`config.mk`:
```
export PLATFORM = ihp-sg13g2
export DESIGN_NAME = hazard_control_unit
export DESIGN_NICKNAME = d
export VERILOG_FILES = /design/src/rtl/hcu_pkg.sv /design/src/rtl/hcu_src_cmp.sv /design/src/rtl/hazard_control_unit.sv
export SDC_FILE = /design/constraint.sdc
export NUM_CORES = 1
export LEC_CHECK = 0
export ABC_AREA = 1
export BUFFER_PORTS_ARGS = -buffer_cell sg13g2_buf_2
export CAP_MARGIN = 20
export CORE_AREA = 20 20 83 86
export DETAILED_ROUTE_END_ITERATION = 12
export DIE_AREA = 0 0 103 106
export SETUP_SLACK_MARGIN = 0.02
export SLEW_MARGIN = 20
export SYNTH_ARGS = -nofsm -noshare
export SYNTH_HDL_FRONTEND = slang
export SYNTH_SLANG_ARGS = --single-unit
```
`constraint.sdc`:
```
create_clock -name clk -period 1.15 [get_ports clk]
set_input_delay 0.115 -clock clk [delete_from_list [all_inputs] [get_ports clk]]
set_output_delay 0.115 -clock clk [all_outputs]
set_load 0.01 [all_outputs]
```
`src/rtl/hcu_pkg.sv`:
```
// Shared constants for the hazard control unit: forwarding selects, FSM states, default widths.
package hcu_pkg;

   localparam int unsigned REG_AW_DEF = 4;

   localparam logic [1:0] FWD_RF  = 2'd0;
   localparam logic [1:0] FWD_MEM = 2'd1;
   localparam logic [1:0] FWD_WB  = 2'd2;

   localparam logic [0:0] StRun    = 1'b0;
   localparam logic [0:0] StLstall = 1'b1;

endpackage

```
`src/rtl/hcu_src_cmp.sv`:
```
// Per-operand comparator: does this ID source register match the EXE or MEM destination?
module hcu_src_cmp
   import hcu_pkg::*;
#(
   parameter int unsigned REG_AW = REG_AW_DEF
) (
   input  logic [REG_AW-1:0] src,
   input  logic              src_vld,
   input  logic [REG_AW-1:0] exe_dest,
   input  logic              exe_wb_en,
   input  logic [REG_AW-1:0] mem_dest,
   input  logic              mem_wb_en,
   output logic              match_exe,
   output logic              match_mem
);

   assign match_exe = src_vld & exe_wb_en & (src == exe_dest);
   assign match_mem = src_vld & mem_wb_en & (src == mem_dest);

endmodule

```
`src/rtl/hazard_control_unit.sv`:
```
// Hazard/forwarding controller for the 5-stage pipeline, placed beside ID.
// Define HCU_FORWARDING_EN for forwarding with FSM-timed load-use stalls; otherwise stall on any match.
module hazard_control_unit
   import hcu_pkg::*;
#(
   parameter int unsigned REG_AW       = REG_AW_DEF,
   parameter int unsigned NUM_SRC      = 3,
   parameter int unsigned LOAD_BUBBLES = 1
) (
   input  logic                      clk,
   input  logic                      rst,
   input  logic [NUM_SRC*REG_AW-1:0] id_src,
   input  logic [NUM_SRC-1:0]        id_src_vld,
   input  logic [REG_AW-1:0]         exe_dest,
   input  logic                      exe_wb_en,
   input  logic                      exe_mem_rd,
   input  logic [REG_AW-1:0]         mem_dest,
   input  logic                      mem_wb_en,
   input  logic                      branch_taken,
   input  logic                      mem_ready,
   output logic                      freeze,
   output logic                      stall,
   output logic                      flush,
   output logic [NUM_SRC*2-1:0]      fwd_sel,
   output logic                      hazard
);

   logic [NUM_SRC-1:0]   match_exe;
   logic [NUM_SRC-1:0]   match_mem;
   logic [0:0]           state_q, state_d;
   logic [2:0]           cnt_q, cnt_d;
   logic [NUM_SRC*2-1:0] fwd_q, fwd_d;
   logic                 freeze_raw, flush_raw, stall_raw;

   for (genvar i = 0; i < NUM_SRC; i++) begin : g_cmp
      hcu_src_cmp #(
         .REG_AW (REG_AW)
      ) u_cmp (
         .src       (id_src[i*REG_AW +: REG_AW]),
         .src_vld   (id_src_vld[i]),
         .exe_dest  (exe_dest),
         .exe_wb_en (exe_wb_en),
         .mem_dest  (mem_dest),
         .mem_wb_en (mem_wb_en),
         .match_exe (match_exe[i]),
         .match_mem (match_mem[i])
      );
   end

   assign freeze_raw = ~mem_ready;
   assign flush_raw  = mem_ready & branch_taken;

`ifdef HCU_FORWARDING_EN
   logic load_use;
   assign load_use  = exe_mem_rd & (|match_exe);
   // Flush wins over stall: the instruction in ID is on the wrong path.
   assign stall_raw = mem_ready & ~branch_taken & ((state_q == StLstall) | load_use);
`else
   logic unused_nofwd;
   assign unused_nofwd = exe_mem_rd ^ (LOAD_BUBBLES > 1);
   assign stall_raw    = mem_ready & ~branch_taken & ((|match_exe) | (|match_mem));
`endif

   always_comb begin
      state_d = state_q;
      cnt_d   = cnt_q;
      fwd_d   = fwd_q;
      if (freeze_raw) begin
         // Whole pipe holds while data memory is busy.
      end else if (flush_raw) begin
         state_d = StRun;
         cnt_d   = '0;
         fwd_d   = '0;
      end else begin
`ifdef HCU_FORWARDING_EN
         if (state_q == StRun) begin
            if (load_use && (LOAD_BUBBLES > 1)) begin
               state_d = StLstall;
               cnt_d   = 3'(LOAD_BUBBLES - 1);
            end
         end else begin
            cnt_d = cnt_q - 3'd1;
            if (cnt_q == 3'd1) begin
               state_d = StRun;
            end
         end
         if (stall_raw) begin
            fwd_d = '0;
         end else begin
            // EXE is the younger producer, so it beats MEM.
            for (int unsigned i = 0; i < NUM_SRC; i++) begin
               if (match_exe[i]) begin
                  fwd_d[2*i +: 2] = FWD_MEM;
               end else if (match_mem[i]) begin
                  fwd_d[2*i +: 2] = FWD_WB;
               end else begin
                  fwd_d[2*i +: 2] = FWD_RF;
               end
            end
         end
`endif
      end
   end

   always_ff @(posedge clk or negedge rst) begin
      if (!rst) begin
         state_q <= StRun;
         cnt_q   <= '0;
         fwd_q   <= '0;
      end else begin
         state_q <= state_d;
         cnt_q   <= cnt_d;
         fwd_q   <= fwd_d;
      end
   end

   assign freeze  = rst & freeze_raw;
   assign flush   = rst & flush_raw;
   assign stall   = rst & stall_raw;
   assign hazard  = stall;
   assign fwd_sel = fwd_q;

endmodule

```
==> metrics, run 1 <==
outcome complete, no violations; Synth cell types 22; count of final setup violators 0; switching share of power 51.5%; ratio of total power to cell area 122 mW/mm^2; crit-path max cell delay 0.10 ns; P_sw 65.8 uW; CP endpoint kind output port; Ant. Diodes 0; number of global-route vias before repair 595; FFs & Latches 0; die area 0.0109 mm^2; DRT antenna net count 0; Comb pwr share 99.9%; critical path's top delay family simple AND/OR/NAND/NOR gates; relative slew slack 95.8%; FF/Latch Area 0 um^2; setup_tns 0 ns; pins over their fanout limit 0; area occupied by multi-input gates 646 um^2; Setup crit start exe_dest[0]; VDD IR-drop max 737 uV; Logic power comb 127 uW; final hold vios 0; DR WL/cell 23.0 um; hold depth 3; initial DRC count 23; grt total ovfl 0; Pint 61.7 uW; RSZ-0062 raised after global routing false; Initial Utilization 20.5%; tap cell count 0; Pleak 171 nW; routability cong. 0.567; commonest non-fill, non-tap cell in the layout buf_2; crit start category input pin; Crit-path slowest cell buf_2; IO Pins 40; Mapped Avg Cell Area 9.20 um^2; vias 536; port bufs 32; initial antenna violation count 0; worst hold start mem_ready; Cells after Synth 84; Die Ht 106 um; HPWL Detailed 2440 um; vias per cell 4.70; first-pass GRT wire length 3910 um; worst path bufs/invs 3; Synth Cell Area 773 um^2; core area 0.00377 mm^2; Hold-fix buffers, CTS 0; fin area 0.00105 mm^2; Crit path arrival time 0.77 ns; final WL 2620 um; Post-CTS Setup Bufs 0; Area after DPL 0.00105 mm^2; critical path type input pin to output port; CP cell instances buf_2, inv_4, nand2_1, nand3_1, nor2_1, nand3_1, nand2_1, nor2b_2, a21oi_2, buf_2; post-synthesis sequential area ratio 0%; drt pass-1 iters 4; Req. time, crit path 1.03 ns; Final period util 76.9%; Horiz. Die Dim 103 um; worst hold endpoint freeze; most frequent cells in the layout buf_2 (32), nor2_1 (14), nand2_1 (12); Final nets 146; seq pwr 0 uW; CTS resizes 0; Hold Path Class input pin to output port; Worst Path Max Fanout 5; clock buffer count 0; largest net degree at the start of global routing 6; Top Consumer combinational cells; Sequential Power Share 0%; Yosys warning total 1; drt drc 0; Area Overhead vs Synth 35.7%; WP depth 10; FMAX 1130 MHz; Tightest Pin Transition 0.106 ns; max-cap viol count 0; Final Max Tran Viols 0; number of fillers in the final layout 286; site row count 16; min Tclk post-route 0.885 ns; gr usage total 3.26%; share of cells above drive strength 1 36.8%
-- kinds of logic (layout without fill, tap and decap cells) --
family                    after synthesis  in the layout  share of synthesized area, %
other                                   1              6                         0.939
xor gates and xnor gates               11             11                          20.7
buffers and inverters                  18             43                          15.5
AOI/OAI and AO/OA                      11             11                          14.1
and+or+nand+nor                        43             43                          48.8
-- per-layer routing --
metal   GRT usage [%]  routed length (um)  vias up
Metal5              0                   0        -
Metal4              0                   1        0
Metal3           5.33                1230        2
Metal2           8.09                1390      222
Metal1              -                   -      312
-- power groups by stage --
stage | clock network [mW] | logic (mW) | registers, mW
floorplan | 0 | 0.0682 | 0
global placement | 0 | 0.122 | 0
detailed placement | 0 | 0.127 | 0
CTS | 0 | 0.127 | 0
global route | 0 | 0.142 | 0
-- area by class of cell --
class / instances / share of cell area (%)
inverters: 11 / 6.57
multi-input cells: 65 / 61.6
tie cells: 6 / 4.15
repair buffers: 32 / 27.7
-- synth_stat cells, drive strengths merged (2+ instances only) --
cell type	n	share of area [%]
nand3	5	5.9
nand2	14	14
nor2	14	13
a22oi	2	2.8
nand2b	2	2.3
o21ai	5	5.9
nor2b	3	4.5
buf	7	6.6
nor3	2	4.2
inv	11	8.9
xnor2	5	9.4
xor2	6	11
a21oi	4	5.4
-- stage by stage --
stage	power (mW)	worst slack [ns]	utilization, %	instances	hold WS [ns]
floorplan	0.0682	0.406	-	89	0.265
finish	0.128	0.265	27.8	114	0.407
global route	0.142	0.188	27.8	114	0.421
detailed placement	0.127	0.262	27.8	114	0.409
global placement	0.122	0.284	27.8	114	0.399
CTS	0.127	0.256	27.8	114	0.409
-- worst max path at each step --
| stage | to | slack (ns) |
|---|---|---|
| 6_report | hazard | 0.27 |
| 3_5_place_dp | hazard | 0.26 |
| 5_1_grt | stall | 0.19 |
| 4_1_cts | hazard | 0.26 |
| 2_1_floorplan | stall | 0.41 |
| 3_3_place_gp | stall | 0.28 |
-- worst min-delay path: cells and delay by family --
| kind | cells | cell delay, ns |
|---|---|---|
| buf+inv | 2 | 0.14 |
| simple gates | 1 | 0.03 |
No activity file was read; power rests on OpenSTA's default activity.
==> run 2: changes to the inputs <==
==> constraint.sdc (replaced) <==
create_clock -name clk -period 0.8 [get_ports clk]
set_input_delay 0.08 -clock clk [delete_from_list [all_inputs] [get_ports clk]]
set_output_delay 0.08 -clock clk [all_outputs]
set_load 0.01 [all_outputs]
==> run 2 against run 1 <==
Net effect: die area unchanged; routed wire length increased by 12%; final cell count unchanged; flip-flop and latch count unchanged; critical path type unchanged; critical endpoint is now stall; largest power group unchanged; highest routed layer unchanged.
==> metrics, run 2 (synthesis results as in run 1) <==
initial DRC count 22 (was 23); number of global-route vias before repair 622 (was 595); core area 0.00377 mm^2 (unchanged); first-pass GRT wire length 4350 um (was 3910 um); die area 0.0109 mm^2 (unchanged); grt total ovfl 0 (unchanged); relative slew slack 95.0% (was 95.8%); critical path type input pin to output port (unchanged); Req. time, crit path 0.72 ns (was 1.03 ns); ratio of total power to cell area 192 mW/mm^2 (was 122 mW/mm^2); Post-CTS Setup Bufs 0 (unchanged); CP endpoint kind output port (unchanged); Final Max Tran Viols 0 (unchanged); Hold WS 0.335 ns (was 0.407 ns); HPWL Detailed 2450 um (was 2440 um); min Tclk post-route 0.773 ns; Sequential Power Share 0% (about the same); Pint 163 uW (was 61.7 uW); largest net degree at the start of global routing 6 (unchanged); port bufs 32 (unchanged); Pleak 159 nW (was 171 nW); IO Pins 40 (unchanged); initial antenna violation count 0 (unchanged); routability cong. 0.567 (unchanged); VDD IR-drop max 834 uV (was 737 uV); DRT antenna net count 0 (unchanged); setup ws final 0.0268 ns (was 0.265 ns); P_sw 109 uW (was 65.8 uW); outcome complete, no violations (unchanged); max-cap viol count 0 (unchanged); setup_tns 0 ns (unchanged); most frequent cells in the layout buf_2 (19), nor2_1 (10), nand2_2 (7), nand2_1 (7) (was buf_2 (32), nor2_1 (14), nand2_1 (12)); Area Overhead vs Synth 83.3% (was 35.7%); Hold Path Class input pin to output port (unchanged); DR WL/cell 25.7 um (was 23.0 um); gr usage total 3.62% (was 3.26%); RSZ-0062 raised after global routing true (was false); Logic power comb 272 uW (was 127 uW); area occupied by multi-input gates 679 um^2 (was 646 um^2); Worst Path Max Fanout 3 (was 5); crit start category input pin (unchanged); site row count 16 (unchanged); commonest non-fill, non-tap cell in the layout buf_2 (unchanged); drt pass-1 iters 5 (was 4); number of fillers in the final layout 259 (was 286); FF/Latch Area 0 um^2 (unchanged); FMAX 1290 MHz; Initial Utilization 20.5% (unchanged); Comb pwr share 100.0% (was 99.9%); Final nets 146 (unchanged); final WL 2930 um (was 2620 um); Horiz. Die Dim 103 um (unchanged); final hold vios 0 (unchanged); vias 584 (was 536); seq pwr 0 uW; vias per cell 5.12 (was 4.70); drt drc 0 (unchanged); Hold-fix buffers, CTS 0 (unchanged); Tightest Pin Transition 0.125 ns (was 0.106 ns); pins over their fanout limit 0 (unchanged); switching share of power 40.2% (was 51.5%); share of cells above drive strength 1 50.0% (was 36.8%); Final period util 96.7%; pre-CTS setup slack -0.0169 ns (was 0.262 ns); FFs & Latches 0 (unchanged); Crit path arrival time 0.69 ns (was 0.77 ns); tap cell count 0 (unchanged); Die Ht 106 um (unchanged); Top Consumer combinational cells (unchanged); Ant. Diodes 0 (unchanged); count of final setup violators 0 (unchanged); Tot Pwr 272 uW (was 128 uW); clock buffer count 0 (unchanged)
run 2: changes by cell type in the layout (fill, tap and decap cells not counted), moves of 4 or more:
cell / change
buf_16: +6
buf_2: -13
buf_8: +6
inv_1: -6
inv_2: +4
nand2_1: -5
nand2_2: +5
nor2_1: -4
nor2_2: +4
run 2: stage by stage:
stage | utilization, % | area (um^2) | std cells
after CTS | 36.0 | 1360 | 114
after global routing | 37.5 | 1420 | 114
final | 37.5 | 1420 | 114
after floorplan | - | 809 | 89
after detailed placement | 27.8 | 1050 | 114
after global placement | 27.8 | 1050 | 114
run 2: worst max-delay path, stage by stage:
cell,delay (ns)
buf_2,0.09
inv_4,0.04
o21ai_1,0.06
nor2_1,0.07
nand3_1,0.08
nand2_1,0.06
nor2b_2,0.04
a21oi_2,0.07
buf_2,0.10
run 2: cell type report:
cell class / instances / share of cell area [%]
multi-input combinational: 65 / 47.9
timing repair buffer: 32 / 42.4
inverter: 11 / 6.66
tie: 6 / 3.07
run 2: power by group through the flow:
stage	combinational [mW]	clock (mW)	sequential [mW]
floorplan	0.0981	0	0
global placement	0.175	0	0
detailed placement	0.183	0	0
CTS	0.253	0	0
global route	0.291	0	0
run 2: path summary, 6_finish.rpt:
kind	from	end	slack, ns	cells past startpoint
worst min-delay path	mem_ready	freeze	0.34	3
worst max-delay path	exe_dest[3]	stall	0.03	9
run 2: per-layer routing:
metal	GRT usage, %	share of wire (%)	routed length (um)	vias up
Metal1	-	-	-	312
Metal2	9.66	54	1570	262
Metal3	5.46	44	1290	10
Metal4	0	2.3	68	0
Metal5	0	0	0	-
run 2: repair_timing:
action	CTS	global route
setup endpoints to repair	2	2
pin swaps	21	15
gates resized for setup	30	9
==> run 3: changes to the inputs <==
--- a/config.mk
+++ b/config.mk
@@ -5,12 +5,12 @@
 export SDC_FILE = /design/constraint.sdc
 export NUM_CORES = 1
 export LEC_CHECK = 0
-export ABC_AREA = 1
 export BUFFER_PORTS_ARGS = -buffer_cell sg13g2_buf_2
 export CAP_MARGIN = 20
 export CORE_AREA = 20 20 83 86
 export DETAILED_ROUTE_END_ITERATION = 12
 export DIE_AREA = 0 0 103 106
+export GPL_TIMING_DRIVEN = 1
 export SETUP_SLACK_MARGIN = 0.02
 export SLEW_MARGIN = 20
 export SYNTH_ARGS = -nofsm -noshare
==> run 3 against run 2 <==
Net effect: highest routed layer unchanged; combinational power down 17%; global-route usage down 0.52 points; sequential share of layout area unchanged; via count down 20%; first-iteration DRC count down 27%; core utilization down 6.0 points; the flow now finishes with violations (setup timing); count of clock-buffer cells in the layout is the same.
==> metrics, run 3 <==
Mapped Avg Cell Area 10.8 um^2 (was 9.20 um^2); port bufs 32 (unchanged); Logic power comb 225 uW (was 272 uW); initial antenna violation count 0 (unchanged); Final nets 127 (was 146); tap cell count 0 (unchanged); fin area 0.00119 mm^2 (was 0.00142 mm^2); Initial Utilization 17.2% (was 20.5%); relative slew slack 92.5% (was 95.0%); Yosys warning total 1 (unchanged); vias 470 (was 584); DRT antenna net count 0 (unchanged); final hold vios 0 (unchanged); FF/Latch Area 0 um^2 (unchanged); FFs & Latches 0 (unchanged); Die Ht 106 um (unchanged); Final period util 108% (was 96.7%); share of the synthesized area in the top cell type 31.4% (was 13.1%); Final Max Tran Viols 0 (unchanged); Synth area leaders xor2_1 (31%), xnor2_1 (9.0%), buf_1 (7.8%) (was nor2_1 (13%), nand2_1 (11%), xor2_1 (11%)); number of global-route vias before repair 527 (was 622); share of cells above drive strength 1 42.1% (was 50.0%); critical path type input pin to output port (unchanged); clock buffer count 0 (unchanged); failing checks setup timing; largest net degree at the start of global routing 6 (unchanged); routability cong. 0.548 (was 0.567); IO Pins 40 (unchanged); setup ws final -0.0608 ns (was 0.0268 ns); Horiz. Die Dim 103 um (unchanged); drt drc 0 (unchanged); drt pass-1 iters 4 (was 5); DR WL/cell 26.2 um (was 25.7 um); crit start category input pin (unchanged); initial DRC count 16 (was 22); Top Consumer combinational cells (unchanged); setup_tns -0.119 ns (was 0 ns); Synth Cell Area 648 um^2 (was 773 um^2); Req. time, crit path 0.72 ns (about the same); Sequential Power Share 0% (about the same); site row count 16 (unchanged); outcome finished with violations (was complete, no violations); count leader, synth xor2_1 (was nor2_1); Pint 135 uW (was 163 uW); fin cells 95 (was 114); vias per cell 4.95 (was 5.12); pins over their fanout limit 0 (unchanged); HPWL Detailed 2230 um (was 2450 um); count of final setup violators 2 (was 0); first-pass GRT wire length 3650 um (was 4350 um); switching share of power 39.9% (was 40.2%); Pleak 170 nW (was 159 nW); CP endpoint kind output port (unchanged); Layout Utilization 31.6% (was 37.5%); RSZ-0062 raised after global routing true (unchanged); Area Overhead vs Synth 84.0% (was 83.3%); grt total ovfl 0 (unchanged); ratio of total power to cell area 189 mW/mm^2 (was 192 mW/mm^2); max-cap viol count 0 (unchanged); Tightest Pin Transition 0.187 ns (was 0.125 ns); post-synthesis sequential area ratio 0% (unchanged); P_sw 89.7 uW (was 109 uW); gr usage total 3.10% (was 3.62%); Post-CTS Setup Bufs 0 (unchanged); Cells after Synth 60 (was 84); min Tclk post-route 0.861 ns (was 0.773 ns); Worst Path Max Fanout 5 (was 3); area leader, netlist xor2_1 (was nor2_1); hold depth 3 (unchanged); FMAX 1160 MHz (was 1290 MHz); VDD IR-drop max 1570 uV (was 834 uV); Hold WS 0.332 ns (was 0.335 ns); Crit path arrival time 0.78 ns (was 0.69 ns); Post-synth top cells xor2_1 (14), buf_1 (7), inv_1 (5), nor2_1 (5) (was nor2_1 (14), nand2_1 (12), inv_1 (8)); Synth cell types 19 (was 22); pre-CTS setup slack -0.0815 ns (was -0.0169 ns); die area 0.0109 mm^2 (unchanged); core area 0.00377 mm^2 (unchanged); most frequent cells in the layout buf_2 (21), xor2_1 (14), buf_8 (10) (was buf_2 (19), nor2_1 (10), nand2_2 (7), nand2_1 (7)); Tot Pwr 225 uW (was 272 uW); DP Cell Count 95 (was 114); final WL 2490 um (was 2930 um); seq pwr 0 uW; Area after DPL 960 um^2 (was 0.00105 mm^2); Comb pwr share 99.9% (was 100.0%); Ant. Diodes 0 (unchanged); commonest non-fill, non-tap cell in the layout buf_2 (unchanged); Hold Path Class input pin to output port (unchanged)
[run 3: cell types whose count changed after synthesis, moves of 2 or more]
cell      change
inv_1         -3
and2_1        +2
nor2_1        -9
inv_2         -2
nor3_1        +2
nand2_2       -2
o21ai_1       -5
nor4_1        +3
nand2_1      -12
xor2_1        +8
a21oi_1       -3
nor2b_2       -2
a221oi_1      +3
[run 3: timing repair]
action | 4_1_cts | 5_1_grt
pin swaps | 15 | 4
endpoints found under the hold margin | 0 | 0
hold buffers | 0 | 0
endpoints found under the setup margin | 2 | 2
resized for setup | 15 | 4
[run 3: cell families (layout without fill, tap and decap cells)]
kind of cell    after synthesis  in the layout  synth area share (%)
compound gates                6              6                  12.6
xor+xnor                     18             18                  40.3
buf+inv                      12             42                  12.0
other cells                   1              6                  1.12
simple gates                 23             23                  33.9
[run 3: critical path: stages]
cell and delay [ns]:
buf_16 0.05, xnor2_1 0.08, nand3_1 0.13, nor4_2 0.15, a221oi_1 0.09, a21oi_2 0.09
buf_2 0.10
[run 3: path summary, 6_finish.rpt]
| kind | from | endpoint |
|---|---|---|
| worst max-delay path | exe_dest[2] | stall |
| worst min-delay path | mem_ready | freeze |
[run 3: area by class of cell]
cell class,count,area (um^2)
fill,264,2580
multi-input combinational,47,613
timing repair buffer,37,508
tie,6,43.5
inverter,5,27.2
[run 3: per-layer routing]
| layer | vias to the layer above | GRT usage [%] | routed length (um) | share of wire [%] |
|---|---|---|---|---|
| Metal4 | 0 | 0 | 6 | 0.24 |
| Metal2 | 204 | 8.00 | 1380 | 56 |
| Metal1 | 262 | - | - | - |
| Metal5 | - | 0 | 0 | 0 |
| Metal3 | 4 | 4.87 | 1100 | 44 |
[run 3: power groups by stage]
stage | Clock (mW) | Sequential (mW) | Combinational (mW)
floorplan | 0 | 0 | 0.0863
global placement | 0 | 0 | 0.166
detailed placement | 0 | 0 | 0.170
CTS | 0 | 0 | 0.211
global route | 0 | 0 | 0.243
